<file path="src/rtl/hazard_interlock.sv">
// RAW-hazard interlock between fetch and decode/execute. A one-entry holding
// register waits while any of its source registers is still being written back.
module hazard_interlock #(
   parameter int INSTR_W     = 16,
   parameter int OPC_W       = 4,
   parameter int REG_W       = 4,
   parameter int WB_DIST     = 4,
   parameter int ZERO_REG_EN = 1,
   parameter int STALL_CNT_W = 16
) (
   input  logic                   clk,
   input  logic                   rst,
   input  logic                   flush,
   input  logic [INSTR_W-1:0]     in_instr,
   input  logic                   in_valid,
   output logic                   in_ready,
   output logic [INSTR_W-1:0]     out_instr,
   output logic                   out_valid,
   input  logic                   out_ready,
   output logic                   hazard,
   output logic [STALL_CNT_W-1:0] stall_count
);

   localparam int HIST_N  = WB_DIST - 1;
   localparam int RD_LSB  = INSTR_W - OPC_W - REG_W;
   localparam int RS1_LSB = RD_LSB - REG_W;
   localparam int RS2_LSB = RS1_LSB - REG_W;

   logic               pend_valid;
   logic [INSTR_W-1:0] pend_instr;
   logic               hist_v  [HIST_N];
   logic [REG_W-1:0]   hist_rd [HIST_N];

   logic [OPC_W-1:0] pend_op;
   logic [REG_W-1:0] pend_rd;
   logic [REG_W-1:0] pend_rs1;
   logic [REG_W-1:0] pend_rs2;
   logic             reads_rs1;
   logic             reads_rs2;
   logic             hazard_match;
   logic             issue;
   logic             accept;

   assign pend_op  = pend_instr[INSTR_W-1 -: OPC_W];
   assign pend_rd  = pend_instr[RD_LSB +: REG_W];
   assign pend_rs1 = pend_instr[RS1_LSB +: REG_W];
   assign pend_rs2 = pend_instr[RS2_LSB +: REG_W];

   // Immediate-form opcodes (MSB set) reuse the rs2 field, so it is not a source
   assign reads_rs1 = (pend_op != '0) &&
                      !((ZERO_REG_EN != 0) && (pend_rs1 == '0));
   assign reads_rs2 = (pend_op != '0) && !pend_op[OPC_W-1] &&
                      !((ZERO_REG_EN != 0) && (pend_rs2 == '0));

   always_comb begin
      hazard_match = 1'b0;
      for (int i = 0; i < HIST_N; i++) begin
         if (hist_v[i] && ((reads_rs1 && (hist_rd[i] == pend_rs1)) ||
                           (reads_rs2 && (hist_rd[i] == pend_rs2))))
            hazard_match = 1'b1;
      end
   end

   assign hazard   = pend_valid && hazard_match;
   assign issue    = out_ready && pend_valid && !hazard;
   assign in_ready = !flush && (!pend_valid || (out_ready && !hazard));
   assign accept   = in_valid && in_ready;

   always_ff @(posedge clk or posedge rst) begin
      if (rst) begin
         pend_valid <= 1'b0;
         pend_instr <= '0;
      end else if (flush) begin
         pend_valid <= 1'b0;
      end else if (accept) begin
         pend_valid <= 1'b1;
         pend_instr <= in_instr;
      end else if (issue) begin
         pend_valid <= 1'b0;
      end
   end

   // The history shifts once per advance; bubbles push an invalid entry so an
   // in-flight write ages out after exactly WB_DIST-1 advances.
   always_ff @(posedge clk or posedge rst) begin
      if (rst) begin
         for (int i = 0; i < HIST_N; i++) begin
            hist_v[i]  <= 1'b0;
            hist_rd[i] <= '0;
         end
      end else if (flush) begin
         for (int i = 0; i < HIST_N; i++)
            hist_v[i] <= 1'b0;
      end else if (out_ready) begin
         for (int i = HIST_N - 1; i > 0; i--) begin
            hist_v[i]  <= hist_v[i-1];
            hist_rd[i] <= hist_rd[i-1];
         end
         hist_v[0]  <= issue && (pend_op != '0);
         hist_rd[0] <= pend_rd;
      end
   end

   always_ff @(posedge clk or posedge rst) begin
      if (rst) begin
         out_instr   <= '0;
         out_valid   <= 1'b0;
         stall_count <= '0;
      end else if (flush) begin
         out_instr <= '0;
         out_valid <= 1'b0;
      end else if (out_ready) begin
         if (issue) begin
            out_instr <= pend_instr;
            out_valid <= 1'b1;
         end else begin
            out_instr <= '0;
            out_valid <= 1'b0;
            if (hazard && (stall_count != '1))
               stall_count <= stall_count + STALL_CNT_W'(1);
         end
      end
   end

endmodule

</file>
<file path="config.mk">
export PLATFORM = ihp-sg13g2
export DESIGN_NAME = hazard_interlock
export DESIGN_NICKNAME = d
export VERILOG_FILES = /design/src/rtl/hazard_interlock.sv
export SDC_FILE = /design/constraint.sdc
export NUM_CORES = 1
export LEC_CHECK = 0
export BUFFER_PORTS_ARGS = -buffer_cell sg13g2_buf_2
export CORE_MARGIN = 25
export CORE_UTILIZATION = 50
export DETAILED_ROUTE_END_ITERATION = 8
export PLACE_DENSITY_LB_ADDON = 0.05
export SLEW_MARGIN = 20
export SYNTH_ARGS = -nofsm -noshare
export SYNTH_HDL_FRONTEND = slang
export SYNTH_SLANG_ARGS = --single-unit
</file>
<file path="constraint.sdc">
create_clock -name clk -period 1.4 [get_ports clk]
set_input_delay 0.07 -clock clk [delete_from_list [all_inputs] [get_ports clk]]
set_output_delay 0.07 -clock clk [all_outputs]
set_load 0.1 [all_outputs]
</file>
==> impl_metrics.yaml <==
logic_synthesis:
  syn-num-nets: 301
  ys_seq_area_share_pct: 56.76
  synth_top_area_share_pct: 56.76
  ys_types: 29
  yosys_warnings: 1
  synthCells: 280
  synth-seq-cells: 65
  synth_top_cells_by_area: "dfrbpq_1 (57%), mux2_1 (7.4%), xor2_1 (7.0%), nand2_1 (3.9%), o21ai_1 (2.6%)"
  synth.largest_area_cell: "dfrbpq_1"
  syn_area_um2: 5610
  syn_area_per_cell_um2: 20.04
clock_tree:
  cts_sinks: 65
  tritoncts: "built"
  clock_latency_ns: 0.34
  cts_buffer_depth: 2
  clkTransAtPathRegs_ns: 0.03
  cts_buffers: 17
  htreeDepth: 4
  cts-root-buf: "buf_4"
critical_path:
  cp_slowest_cell: "dfrbpq_2"
  path_buf_inv: 4
  path_class: "reg2out"
  crit_path_frequent_cell: "buf_2"
  cpPeakStageDelay_ns: 0.22
  crit_family: "buffers and inverters"
  end_kind: "primary output"
  worstPathArrival_ns: 1.57
  cp-start-kind: "flip-flop"
  cp_max_fo: 4
  ff2ff_setup_slack_ns: -0.17
  timing.critical_path.required_ns: 1.33
  crit_path_cell_trace: "nor4_2 > buf_1 > nor4_1 > a22oi_1 > nand4_1 > buf_2 > buf_2 > a21oi_2 > buf_8"
floorplanning:
  core_region_area_um2: 10730
  nWellTaps: 0
  die_w_um: 155.9
  dieArea_um2: 24310
  initial_core_util_pct: 52.29
  row_count: 27
  die_h_um: 155.9
  ios: 56
pwr:
  vdd_ir_drop_max_mv: 5.990
  total_power_mw: 5.212
  p_per_area_nw_per_um2: 675.9
  power.leakage_nw: 254.8
status:
  status: "finished, violations left"
  violations: "fanout limit, setup timing"
global_routing:
  grt_max_degree: 17
  overflow: 0
  grtUsagemetal3_pct: 10.56
  metal2_usage_pct: 15.54
  use_metal4_pct: 0.07570
  grt_pass1_wl_um: 17080
  busiest_layer: "Metal2"
  grt_pass1_vias: 2596
  grtUsageTotal_pct: 6.405
  antenna_found_initial: 0
placed_design:
  place_hpwl_um: 8267
  port-buffer-count: 55
  gp_congestion: 0.5457
sta:
  finalMaxSlewViolations: 0
  rsz0062_at_grt: "yes"
  final_hold_viol_count: 0
  min_period_over_period_pct: 117.3
  finClkSkew_ns: 0.006012
  maxSlewHeadroom_pct: 88.82
  worst_slew_pin_slew_ns: 0.2804
  fin_ws_ns: -0.2421
  drv_fanout: 1
  fin_hold_ws_ns: 0.07477
  fmax_mhz: 609.0
  period_needed_ns: 1.642
  setup_violations: 42
finish:
  final_cell_mix: "buf_2 (61), dfrbpq_1 (50), buf_1 (44)"
  fin_nets: 447
  synthToLayoutAreaGrowth_pct: 37.45
  antenna_cells: 0
  drive_above_1_share_pct: 30.75
  layout_commonest_cell: "buf_2"
routing:
  dr_wl_metal3_um: 5031
  dr.pass1.iters: 6
  drc: 0
  antenna_left: 0
  vias: 2487
  metal2Wirelength_um: 5509
  vias_per_cell: 5.665
  wl_metal4_um: 322
  drt_wl_total_um: 10880
  wl_per_cell_um: 24.79
  first_iter_violations: 204
run:
  drv_cap: 0
min_path:
  timing.hold.worst.class: "in2reg"
## cell families after synthesis
| group | Yosys count | share of synthesized area, % |
|---|---|---|
| AO/OA/AOI/OAI | 32 | 5.431 |
| XOR/XNOR | 35 | 9.056 |
| buffers and inverters | 32 | 4.431 |
| flip-flops | 65 | 56.76 |
| multiplexers | 29 | 9.573 |
| AND/OR/NAND/NOR | 87 | 14.75 |
## power by group
part | internal (mW) | switching (mW)
Sequential | 2.80 | 0.184
Combinational | 0.410 | 0.379
Clock | 0.893 | 0.542
## state kept, by name, summed over array words and instances (netlist names)
name / count
hist_rd: 12
hist_v: 3
out_instr: 16
out_valid: 1
pend_instr: 16
pend_valid: 1
stall_count: 16
## final timing paths
check                          startpoint             end  cells after the start
min in group asynchronous             rst      hist_rd[9]                      3
min reg2reg                stall_count[3]  stall_count[3]                      1
max reg2reg                 pend_instr[1]   pend_instr[3]                     11
min                                 flush    out_instr[3]                      4
max                         pend_instr[1]        in_ready                      9
max in group asynchronous             rst   pend_instr[0]                      5
## cell usage after synthesis
cell / instances
dfrbpq_1: 65
mux2_2: 6
xnor2_1: 8
xor2_1: 27
and2_1: 2
or2_1: 3
nand3_1: 4
and4_1: 7
and3_2: 1
mux2_1: 23
nor4_2: 1
a21oi_1: 11
buf_8: 2
and3_1: 2
nor3_1: 10
a22oi_1: 3
nor4_1: 9
nand2b_1: 2
nand2_1: 30
nor2b_1: 2
or4_1: 1
a21oi_2: 1
buf_4: 3
o21ai_1: 16
buf_1: 6
nor2_1: 4
a21o_1: 1
nand4_1: 9
inv_1: 21
## worst reg2reg max path, stage delays in order, from the launching register on
cell and delay [ns]:
dfrbpq_2 0.22, nor4_2 0.21, buf_1 0.11, nor4_1 0.04, a22oi_1 0.13, nand4_1 0.14, buf_2 0.11, buf_1 0.07
a21oi_2 0.09, buf_8 0.10, buf_16 0.08, mux2_1 0.16
## metal layers
metal / up-vias / share of wire [%]
Metal5: - / 0.17
Metal4: 4 / 3.0
Metal3: 49 / 46
Metal2: 1105 / 51
Metal1: 1329 / -
## final cells by class
cell class	instances	area, um^2
Multi-Input combinational cell	183	2306
Clock inverter	15	81.65
Inverter	21	116.1
Clock buffer	17	391.9
Fill cell	458	3017
Sequential cell	65	3211
Timing Repair Buffer	138	1604
## repair_timing
action	in CTS	in global routing
resized for setup	18	22
hold buffers	19	0
hold endpoints to repair	22	0
setup buffers	7	3
endpoints found under the setup margin	22	52
pin swaps	6	20
## per-stage QoR
step	TNS, ns	utilization (%)	cells	worst slack (ns)	instance area, um^2
after floorplan	-0.2034	-	280	-0.1243	5699
after global placement	-0.1889	61.20	378	-0.02104	6566
after detailed placement	-0.2270	61.20	378	-0.02794	6566
after CTS	-3.589	69.76	436	-0.2479	7484
after global routing	-9.348	71.88	439	-0.3594	7711
final	-4.592	71.88	439	-0.2421	7711
Note: power is estimated with default switching activity, not from simulation.
